[src/rtl/logic_gate_pipe.sv]
// logic_gate_pipe
//   Registered two-operand bitwise gate with a valid/ready stream interface.
//   A direct beat returns f(a, b, op) one cycle after acceptance. An
//   accumulate packet, opened by acc_en in IDLE, folds each beat through the
//   selected gate with the running result standing in for operand B. Only the
//   final value of the packet is emitted.
//
// Ports
//   clk, rst            clock; synchronous active-high reset
//   in_valid/in_ready   input beat handshake
//   a, b, op            operands and gate select (b unused while accumulating)
//   acc_en, in_last     open a packet (IDLE only) / final beat of a packet
//   out_valid/out_ready result handshake
//   y, y_zero, y_parity result and its registered zero / parity flags
//   beat_cnt            beats folded into y, saturating
module logic_gate_pipe #(
    parameter int unsigned WIDTH = 8,
    parameter int unsigned CNT_W = 8
) (
    input  logic             clk,
    input  logic             rst,
    input  logic             in_valid,
    output logic             in_ready,
    input  logic [WIDTH-1:0] a,
    input  logic [WIDTH-1:0] b,
    input  logic [2:0]       op,
    input  logic             acc_en,
    input  logic             in_last,
    output logic             out_valid,
    input  logic             out_ready,
    output logic [WIDTH-1:0] y,
    output logic             y_zero,
    output logic             y_parity,
    output logic [CNT_W-1:0] beat_cnt
);

    typedef enum logic {
        IDLE,
        ACCUM
    } state_t;

    state_t             state_q, state_d;
    logic [WIDTH-1:0]   acc_q, acc_d;
    logic [CNT_W-1:0]   cnt_q, cnt_d;
    logic [WIDTH-1:0]   y_q, y_d;
    logic               y_zero_q, y_zero_d;
    logic               y_parity_q, y_parity_d;
    logic [CNT_W-1:0]   beat_cnt_q, beat_cnt_d;
    logic               out_valid_q, out_valid_d;

    logic               accept;
    logic [CNT_W-1:0]   cnt_inc;
    logic [WIDTH-1:0]   res;
    logic               load_y;

    function automatic logic [WIDTH-1:0] gate_f(
        input logic [WIDTH-1:0] x,
        input logic [WIDTH-1:0] z,
        input logic [2:0]       sel
    );
        logic [WIDTH-1:0] r;
        case (sel)
            3'd0:    r = x & z;
            3'd1:    r = x | z;
            3'd2:    r = ~(x & z);
            3'd3:    r = ~(x | z);
            3'd4:    r = x ^ z;
            3'd5:    r = ~(x ^ z);
            3'd6:    r = ~x;
            default: r = ~z;
        endcase
        return r;
    endfunction

    // Ready only looks at the output slot so a held result back-pressures
    // every beat, including beats in the middle of a packet.
    assign in_ready = !out_valid_q || out_ready;
    assign accept   = in_valid && in_ready;
    assign cnt_inc  = (cnt_q == '1) ? cnt_q : cnt_q + CNT_W'(1);

    always_comb begin
        state_d     = state_q;
        acc_d       = acc_q;
        cnt_d       = cnt_q;
        y_d         = y_q;
        y_zero_d    = y_zero_q;
        y_parity_d  = y_parity_q;
        beat_cnt_d  = beat_cnt_q;
        out_valid_d = out_valid_q;
        load_y      = 1'b0;
        res         = '0;

        if (out_valid_q && out_ready) begin
            out_valid_d = 1'b0;
        end

        if (accept) begin
            case (state_q)
                IDLE: begin
                    res = gate_f(a, b, op);
                    if (acc_en && !in_last) begin
                        acc_d   = res;
                        cnt_d   = CNT_W'(1);
                        state_d = ACCUM;
                    end else begin
                        load_y     = 1'b1;
                        beat_cnt_d = CNT_W'(1);
                    end
                end
                default: begin
                    res = gate_f(a, acc_q, op);
                    if (in_last) begin
                        load_y     = 1'b1;
                        beat_cnt_d = cnt_inc;
                        acc_d      = '0;
                        cnt_d      = '0;
                        state_d    = IDLE;
                    end else begin
                        acc_d = res;
                        cnt_d = cnt_inc;
                    end
                end
            endcase
        end

        // A load in the same cycle as an output handshake wins, keeping
        // out_valid high with the fresh result.
        if (load_y) begin
            y_d         = res;
            y_zero_d    = (res == '0);
            y_parity_d  = ^res;
            out_valid_d = 1'b1;
        end
    end

    always_ff @(posedge clk) begin
        if (rst) begin
            state_q     <= IDLE;
            acc_q       <= '0;
            cnt_q       <= '0;
            y_q         <= '0;
            y_zero_q    <= 1'b1;
            y_parity_q  <= 1'b0;
            beat_cnt_q  <= '0;
            out_valid_q <= 1'b0;
        end else begin
            state_q     <= state_d;
            acc_q       <= acc_d;
            cnt_q       <= cnt_d;
            y_q         <= y_d;
            y_zero_q    <= y_zero_d;
            y_parity_q  <= y_parity_d;
            beat_cnt_q  <= beat_cnt_d;
            out_valid_q <= out_valid_d;
        end
    end

    assign out_valid = out_valid_q;
    assign y         = y_q;
    assign y_zero    = y_zero_q;
    assign y_parity  = y_parity_q;
    assign beat_cnt  = beat_cnt_q;

endmodule

[config.mk]
export PLATFORM = ihp-sg13g2
export DESIGN_NAME = logic_gate_pipe
export DESIGN_NICKNAME = d
export VERILOG_FILES = /design/src/rtl/logic_gate_pipe.sv
export SDC_FILE = /design/constraint.sdc
export NUM_CORES = 1
export LEC_CHECK = 0
export BUFFER_PORTS_ARGS = -buffer_cell sg13g2_buf_2
export CORE_MARGIN = 20
export CORE_UTILIZATION = 23
export DETAILED_ROUTE_END_ITERATION = 16
export GPL_TIMING_DRIVEN = 0
export PLACE_DENSITY_LB_ADDON = 0.08
export RECOVER_POWER = 100
export SETUP_SLACK_MARGIN = 0.02
export SLEW_MARGIN = 20
export SYNTH_ARGS = -nofsm -noshare
export SYNTH_HDL_FRONTEND = slang
export SYNTH_SLANG_ARGS = --single-unit
export TNS_END_PERCENT = 100
[constraint.sdc]
create_clock -name clk -period 1.8 [get_ports clk]
set_input_delay 0 -clock clk [delete_from_list [all_inputs] [get_ports clk]]
set_output_delay 0 -clock clk [all_outputs]
set_load 0.005 [all_outputs]
==> results of run 1 <==
[worst register-to-register path, stage by stage, from the launching register on]
cell      delay (ns)
dfrbpq_1        0.21
buf_16          0.10
buf_16          0.07
buf_4           0.10
mux2_2          0.22
o21ai_1         0.10
and2_1          0.10
and4_2          0.22
xnor2_1         0.11
xnor2_1         0.12
xnor2_1         0.12
a21oi_1         0.08
[cell usage in the layout, fill, tap and decap left out]
cell type and count:
xnor2_1 11, a22oi_1 20, nand2_2 1, dlygate4sd2_1 1, buf_4 4, nand2b_1 10, and4_1 5, nor2_1 34
tiehi 36, inv_1 25, or2_1 3, buf_1 53, and4_2 4, dlygate4sd3_1 1, buf_8 12, buf_16 2
nand2_1 33, nand3_1 10, o21ai_1 39, nor4_1 2, nor2b_1 18, and2_1 28, dfrbpq_1 36, a21oi_1 29
buf_2 26, mux2_2 7, mux2_1 1, a21o_1 2, nor3_1 17
[metal layers]
layer,wire length (µm),vias to the layer above,part of all wire
Metal5,0,-,0
Metal4,311,0,0.025
Metal3,5890,47,0.48
Metal2,6070,1197,0.49
Metal1,-,1425,-
[metrics by stage]
step | setup WS [ns] | util | total power, mW
after floorplan | 0.387 | - | 1.37
after global placement | 0.203 | 0.270 | 1.48
after detailed placement | 0.0138 | 0.277 | 1.49
after CTS | 0.0800 | 0.289 | 2.12
after global routing | 0.0330 | 0.290 | 2.18
final | 0.147 | 0.290 | 2.09
[path summary, 6_finish.rpt]
check	end	slack [ns]	cells after the start
worst min-delay path	cnt_q[7]	0.05	3
worst max-delay path	y_parity	0.15	11
worst max register to register	y_parity	0.15	11
worst min register to register	y[2]	0.29	2
[area by class of cell]
class	instances	area, µm²
buffer	22	323
multi-input combinational	274	2610
inverter	21	114
clock inverter	4	21.8
sequential	36	1760
tie	36	261
clock buffer	9	212
fill	1426	14300
timing repair buffer	68	548
[what timing repair did]
item | in CTS | in global routing
gates cloned | 0 | 0
pin swaps | 0 | 2
resized for setup | 1 | 1
hold buffers | 1 | 0
hold endpoints to repair | 1 | 0
setup buffers | 0 | 8
endpoints found under the setup margin | 1 | 10
[logic make-up after synthesis]
logic type / count (synthesis) / share of synthesized area
AOI/OAI and AO/OA: 90 / 0.178
xor gates and xnor gates: 11 / 0.0330
and+or+nand+nor: 165 / 0.298
muxes: 8 / 0.0330
DFF: 36 / 0.365
other: 1 / 0.00150
buffers and inverters: 43 / 0.0923
[registers in the layout, indices dropped and copies added (netlist names)]
name / count
acc_q: 8
beat_cnt: 8
cnt_q: 8
y: 8
out_valid: 1
state_q: 1
y_parity: 1
y_zero: 1
[power by group]
part / internal, mW / total (mW) / switching (mW)
Clock: 0.374 / 0.610 / 0.235
Sequential: 1.12 / 1.13 / 0.0103
Combinational: 0.151 / 0.343 / 0.192
Total: 1.65 / 2.09 / 0.438
==> summary.md, run 1 <==
| Metric | Value |
|---|---|
| Worst path required time | `around 1.9 ns` |
| First drt pass iteration count | `4` |
| Final wirelength | `12.3 mm` |
| RSZ-0062 raised after global routing | `no` |
| Synthesized flop and latch total | `36` |
| Area growth syn-to-layout | `21.1%` |
| Yosys top cell by area | `dfrbpq_1` |
| Num tapcells | `0` |
| Fin nets | `493` |
| Die Span X | `185 µm` |
| Setup TNS | `0 ns` |
| CTS sink count | `36` |
| Max-fanout violation count | `0` |
| Final HPWL DP | `9.53 mm` |
| CP arrival | `roughly 1.7 ns` |
| Detail Route Antenna Nets | `0` |
| Vias | `2669` |
| Grt peak-use layer | `Metal2` |
| Crit-path max cell delay | `0.22 ns` |
| TritonCTS clock tree | `done` |
| Setup violations, final | `0` |
| Metal2 Track Usage GR | `0.118` |
| Starting Density | `0.239` |
| Row cnt | `37` |
| GP Congestion | `approximately 0.48` |
| Critical Path Most Common Cell | `xnor2_1` |
| Die area | `34200 µm²` |
| Period utilization | `0.918` |
| H-tree level count | `3` |
| Final hold vios | `0` |
| Vias per Instance | `5.68` |
| Slew Viols, Final | `0` |
| Worst min path class | `input pin to flip-flop` |
| Run status | `completed` |
| Number of global-route vias before repair | `2672` |
| Crit path from | `state_q` |
| Grt Metal3 use | `0.0854` |
| Post-route DRC violation count | `0` |
| Buf/Inv on CP | `3` |
| Initial antenna violation count | `0` |
| Core Box Area | `20200 µm²` |
| GRT overflow | `0` |
| Largest net degree at the start of global routing | `9` |
| Cell Pwr Density | `between 300 and 400 nW/µm²` |
| 1st-iter DRT viols | `129` |
| Num CTS Buffers | `9` |
| Worst path cell trace | `buf_16 > buf_16 > buf_4 > mux2_2 > o21ai_1 > and2_1 > and4_2 > xnor2_1 > xnor2_1 > xnor2_1 > a21oi_1` |
| Root buffer selected by CTS | `buf_8` |
| Layout Skew | `0.00331 ns` |
| CP Max Fanout | `8` |
| Cell with the most instances after synthesis | `o21ai_1` |
| Synth Cell Area | `4840 µm²` |
| IO Count | `45` |
| Avg Cell Area, Syn | `about 14 µm²` |
| Top cells by count, synth | `o21ai_1 (39), dfrbpq_1 (36), nor2_1 (34)` |
| Placement Cell Area | `approximately 5600 µm²` |
| Fmax | `605 MHz` |
| Port buffer count | `41` |
| Clk Latency, worst-skew pair | `0.17 ns` |
| Leak | `between 900 and 1000 nW` |
| Setup CP Type | `flip-flop to flip-flop` |
| Die Ht | `roughly 190 µm` |
| Top_reg_cell synth | `dfrbpq_1` |
| Hold_ws | `~0.051 ns` |
| CP max stage cell | `mux2_2` |
| Synth unique cells | `27` |
| Grt Metal4 use | `0` |
| Clock Tree Buf Depth | `2` |
| Yosys warns | `1` |
| RR Startpoint | `state_q` |
| DR WL/cell | `between 20 and 30 µm` |
| Min cycle time layout | `1.65 ns` |
| Wire length of the first global-routing pass | `about 19 mm` |
| Top delay family on crit path | `XOR/XNOR gates` |
| Diode count | `0` |
| Top post-synthesis cells by area | `dfrbpq_1 (36%), o21ai_1 (7.3%), a21oi_1 (5.4%)` |
| Worst-margin pin slew | `about 0.44 ns` |
| MaxCap Viol Count | `0` |
| Non-filler cells, final | `470` |
| Cells after Synth | `354` |
| Share of layout cells above drive strength 1 | `0.119` |
| Crit end category | `flip-flop` |
| Tot GR Track Use | `0.0500` |
| Worst vdd ir | `3.25 mV` |
| CP Launch Type | `flip-flop` |
| Worst-path clk slew | `0.03 ns` |
| Area share of the leading cell type in the synthesized netlist | `0.365` |
| Post-Place Cells | `between 400 and 500` |
| Sequential share of the synthesized area | `0.365` |
| Hold Path Origin | `rst` |
| Worst rel slew slack | `0.823` |
| Final instance area | `~6000 µm²` |
Note: power is estimated with default switching activity, not from simulation.
==> run 2, diff against run 1 <==
- clock period: 1.8 -> 1.7 ns (I/O delays scaled with it)
==> run 2 against run 1 <==
Wire length grew 0.64%. Cell count shrank 0.21%. Sequential share of layout area shrank 0.12 points. Utilization grew 0.12 points. Sequential cell count is the same. Clock power grew 5.9%. Combinational power grew 7.9%. Via count grew 0.52%. Clock skew is essentially flat. Count of clock-buffer cells in the layout is the same. Sequential power grew 6%. Die area is the same. Highest routed layer unchanged.
==> summary.md, run 2 (synthesis gave the netlist of run 1 again) <==
| Metric | Value |
|---|---|
| Num CTS Buffers | `9` |
| Grt Metal3 use | `0.0858` |
| Row cnt | `37` |
| IO Count | `45` |
| RSZ-0062 raised after global routing | `no` |
| Grt Metal4 use | `0` |
| Die Ht | `185 µm` |
| NetSw | `468 µW` |
| Layout Skew | `~0.0032 ns` |
| Core Box Area | `20200 µm²` |
| Crit end category | `flip-flop` |
| Root buffer selected by CTS | `buf_8` |
| Clk pwr share | `0.292` |
| Period utilization | `0.934` |
| TritonCTS clock tree | `done` |
| Worst path required time | `1.75 ns` |
| Starting Density | `0.239` |
| Clock Tree Buf Depth | `2` |
| First drt pass iteration count | `4` |
| Initial antenna violation count | `0` |
| Clk Latency, worst-skew pair | `0.17 ns` |
| Metal2 Track Usage GR | `0.119` |
| Cell Pwr Density | `377 nW/µm²` |
| Largest net degree at the start of global routing | `9` |
| Worst vdd ir | `3.86 mV` |
| Final instance area | `about 5900 µm²` |
| Detail Route Antenna Nets | `0` |
| Setup TNS | `0 ns` |
| Worst-margin pin slew | `0.433 ns` |
| 1st-iter DRT viols | `113` |
| Gate power share | `0.167` |
| Setup violations, final | `0` |
| GRT overflow | `0` |
| Number of global-route vias before repair | `2689` |
| Worst-path clk slew | `~0.03 ns` |
| DP Worst Slack | `-0.0862 ns` |
| Slew Viols, Final | `0` |
| Die Span X | `185 µm` |
| DR WL/cell | `26.3 µm` |
| CTS sink count | `36` |
| Sequential power share | `0.542` |
| Most frequent cells in the layout | `buf_1 (52), o21ai_1 (39), dfrbpq_1 (36), tiehi (36), nor2_1 (34)` |
| Placement Cell Area | `between 5000 and 6000 µm²` |
| Fmax | `630 MHz` |
| Run status | `completed` |
| CP arrival | `1.64 ns` |
| Area growth syn-to-layout | `21.6%` |
| Final HPWL DP | `9.53 mm` |
| Leak | `a little over 900 nW` |
| GP Congestion | `0.479` |
| Tot GR Track Use | `0.0503` |
| Switching share of power | `0.211` |
| Diode count | `0` |
| Vias per Instance | `roughly 5.7` |
| CP Max Fanout | `8` |
| Final wirelength | `12.4 mm` |
| Most common cell after layout, fill and taps aside | `buf_1` |
| Port buffer count | `41` |
| Setup CP Type | `flip-flop to flip-flop` |
| Grt peak-use layer | `Metal2` |
| MaxCap Viol Count | `0` |
| PnR worst setup slack | `about 0.11 ns` |
| Vias | `2683` |
| Final hold vios | `0` |
| Post-Route Utilization | `0.291` |
| Worst rel slew slack | `0.827` |
| H-tree level count | `3` |
| Worst min path class | `input pin to flip-flop` |
| Max-fanout violation count | `0` |
| Share of layout cells above drive strength 1 | `0.126` |
| Int Pwr | `1.75 mW` |
| Die area | `34200 µm²` |
| Fin nets | `a little under 500` |
| Min cycle time layout | `1.59 ns` |
| CP Launch Type | `flip-flop` |
| Wire length of the first global-routing pass | `about 19 mm` |
| Post-route DRC violation count | `0` |
| Num tapcells | `0` |
[run 2: cell count changes in the layout (fill, tap and decap cells not counted), sizes merged]
cell	previous run	this run
dlygate4sd2	1	0
[run 2: repair_timing]
item | CTS | global route
cloned | 0 | 0
setup buffers | 7 | 0
hold endpoints to repair | 1 | 0
resized for setup | 1 | 5
setup endpoints to repair | 12 | 4
hold buffers | 1 | 0
pin swaps | 2 | 4
[run 2: cell type report]
type / count / area, µm²
multi-input combinational: 274 / 2630
clock buffer: 9 / 212
buffer: 22 / 332
sequential: 36 / 1760
tie: 36 / 261
fill: 1430 / 14300
inverter: 21 / 116
clock inverter: 4 / 21.8
timing repair buffer: 67 / 550
[run 2: worst paths after layout]
check / endpoint / cells after the start / slack, ns / from
setup / recovery: y_parity / 12 / 0.11 / state_q
hold / removal: cnt_q[7] / 3 / 0.05 / rst
setup reg to reg: y_parity / 12 / 0.11 / state_q
hold reg to reg: y[2] / 2 / 0.29 / y[2]
[run 2: routing by layer]
layer	up-vias	wire length, µm
Metal1	1423	-
Metal2	1214	6240
Metal3	46	5910
Metal4	0	204
Metal5	-	0
[run 2: critical path, cell delays in order (launching register included)]
cell and delay (ns):
dfrbpq_1 0.20, buf_16 0.10, buf_16 0.07, buf_8 0.08, mux2_2 0.17, buf_1 0.09
nor3_1 0.04, o21ai_1 0.10, and4_2 0.21, xnor2_1 0.10, xnor2_1 0.12, xnor2_1 0.12
a21oi_1 0.07
[run 2: power groups by stage]
stage	registers (mW)	logic [mW]	clock network, mW
final	1.20	0.370	0.646
after global routing	1.20	0.413	0.703
after CTS	1.20	0.379	0.670
after detailed placement	1.21	0.370	0
after global placement	1.21	0.358	0
after floorplan	1.21	0.239	0
[run 2: stage by stage]
step / power (mW) / hold WS, ns / cells
after global routing: 2.32 / 0.0535 / 469
after detailed placement: 1.58 / 0.188 / 448
after global placement: 1.57 / 0.187 / 430
after floorplan: 1.45 / 0.0735 / 389
final: 2.22 / 0.0490 / 469
after CTS: 2.25 / 0.0372 / 469
==> run 3, diff against run 2 <==
- HOLD_SLACK_MARGIN: unset -> 0.05
==> run 3 against run 2 <==
Worst hold slack improved by 0.17 ns. Critical path depth unchanged. Global-route usage about the same. Sequential share of layout area decreased by 0.17 points. Sequential power barely moved. Maximum frequency rose by 0.12%. Combinational power hardly changed. Cell count grew 0.43%. Total power rose by 0.19%. Register-to-register slack hardly changed. Count of clock-buffer cells in the layout is the same. Utilization increased by 0.16 points. Critical path type unchanged. Largest cell class unchanged. Largest power group unchanged.
==> summary.md, run 3 (synthesis gave the netlist of run 1 again) <==
| Metric | Value |
|---|---|
| IO Count | `45` |
| FILL cells | `1429` |
| Multi-input gate area | `2630 µm²` |
| Final hold vios | `0` |
| H-tree level count | `3` |
| Vias per Instance | `5.69` |
| Wire length of the first global-routing pass | `18.9 mm` |
| Gate power share | `0.168` |
| Final instance area | `5910 µm²` |
| First drt pass iteration count | `4` |
| Setup CP Type | `flip-flop to flip-flop` |
| CP Max Fanout | `8` |
| Row cnt | `37` |
| PnR worst setup slack | `between 0.1 and 0.15 ns` |
| Clock Tree Buf Depth | `2` |
| Int Pwr | `1.75 mW` |
| Setup TNS | `0 ns` |
| Leak | `909 nW` |
| Worst path required time | `1.75 ns` |
| Placement Cell Area | `5590 µm²` |
| TritonCTS clock tree | `done` |
| Core Box Area | `about 20000 µm²` |
| Diode count | `0` |
| Share of layout cells above drive strength 1 | `0.125` |
| Die Ht | `185 µm` |
| Vias | `2682` |
| Final wirelength | `12.4 mm` |
| Most common cell after layout, fill and taps aside | `buf_1` |
| Detail Route Antenna Nets | `0` |
| Min cycle time layout | `about 1.6 ns` |
| Initial antenna violation count | `0` |
| Most frequent cells in the layout | `buf_1 (52), o21ai_1 (39), dfrbpq_1 (36), tiehi (36), nor2_1 (34)` |
| Clk pwr share | `0.292` |
| Register Area | `1760 µm²` |
| NetSw | `469 µW` |
| Post-Route Utilization | `0.293` |
| Switching share of power | `0.211` |
| Worst min path class | `input pin to output pin` |
| Post-route DRC violation count | `0` |
| Slew Viols, Final | `0` |
| GP Congestion | `between 0.4 and 0.5` |
| Worst rel slew slack | `0.829` |
| Port buffer count | `41` |
| Die area | `34200 µm²` |
| Worst vdd ir | `3.86 mV` |
| DR WL/cell | `between 20 and 30 µm` |
| 1st-iter DRT viols | `108` |
| Total power | `approximately 2.2 mW` |
| Fin nets | `about 500` |
| CP arrival | `1.63 ns` |
| Clk Latency, worst-skew pair | `0.17 ns` |
| Fmax | `630 MHz` |
| CP Launch Type | `flip-flop` |
| Starting Density | `0.239` |
| RSZ-0062 raised after global routing | `no` |
| Cell Pwr Density | `375 nW/µm²` |
| Layout Skew | `0.00325 ns` |
| MaxCap Viol Count | `0` |
| Die Span X | `185 µm` |
| Number of global-route vias before repair | `2698` |
| Area growth syn-to-layout | `22.3%` |
| Largest net degree at the start of global routing | `9` |
| GRT overflow | `0` |
| Run status | `completed` |
| Root buffer selected by CTS | `buf_8` |
| Num tapcells | `0` |
| Max-fanout violation count | `0` |
| Period utilization | `0.933` |
| Sequential power share | `0.541` |
| Final HPWL DP | `9.53 mm` |
| Worst-path clk slew | `0.03 ns` |
| Crit end category | `flip-flop` |
| Setup violations, final | `0` |
| Tot GR Track Use | `0.0504` |
| DP Worst Slack | `-0.0862 ns` |
| CTS sink count | `36` |
| Num CTS Buffers | `9` |
| Worst-margin pin slew | `0.430 ns` |
[run 3: worst max-delay path: stages, from the launching register on]
cell	delay, ns
dfrbpq_1	0.20
buf_16	0.10
buf_16	0.07
buf_8	0.08
mux2_2	0.17
buf_1	0.09
nor3_1	0.04
o21ai_1	0.10
and4_2	0.21
xnor2_1	0.10
xnor2_1	0.12
xnor2_1	0.12
a21oi_1	0.07
[run 3: final cells by class]
cell class                 count  share of cell area
multi-input combinational    274               0.444
buffer                        22              0.0561
clock buffer                   9              0.0359
sequential                    36               0.298
inverter                      21              0.0196
clock inverter                 4             0.00368
timing repair buffer          69              0.0985
tie                           36              0.0442
[run 3: power by group through the flow]
stage / Sequential [mW] / Combinational [mW] / Clock, mW
after CTS: 1.20 / 0.382 / 0.670
after global placement: 1.21 / 0.358 / 0
final: 1.20 / 0.372 / 0.647
after global routing: 1.20 / 0.416 / 0.704
after floorplan: 1.21 / 0.239 / 0
after detailed placement: 1.21 / 0.370 / 0
[run 3: final timing paths]
kind	start	slack [ns]	cells past startpoint	to
setup / recovery	state_q	0.11	12	y_parity
setup reg to reg	state_q	0.11	12	y_parity
hold reg to reg	y[2]	0.29	2	y[2]
hold / removal	out_ready	0.22	3	in_ready
[run 3: metrics by stage]
| step | hold WS (ns) | cells |
|---|---|---|
| floorplan | 0.0735 | 389 |
| global route | 0.238 | 471 |
| CTS | 0.225 | 471 |
| global placement | 0.187 | 430 |
| finish | 0.223 | 471 |
| detailed placement | 0.188 | 448 |
[run 3: repair_timing]
item                                    4_1_cts  5_1_grt
hold buffers                                  3        0
pin swaps                                     2        4
endpoints found under the setup margin       12        4
gates resized for setup                       1        5
setup buffers                                 7        0
endpoints found under the hold margin         3        0
[run 3: metal layers]
layer | vias up | global-route usage | routed length, µm
Metal1 | 1425 | - | -
Metal2 | 1218 | 0.119 | 6230
Metal3 | 39 | 0.0859 | 5970
Metal4 | 0 | 0 | 181
Metal5 | - | 0 | 0
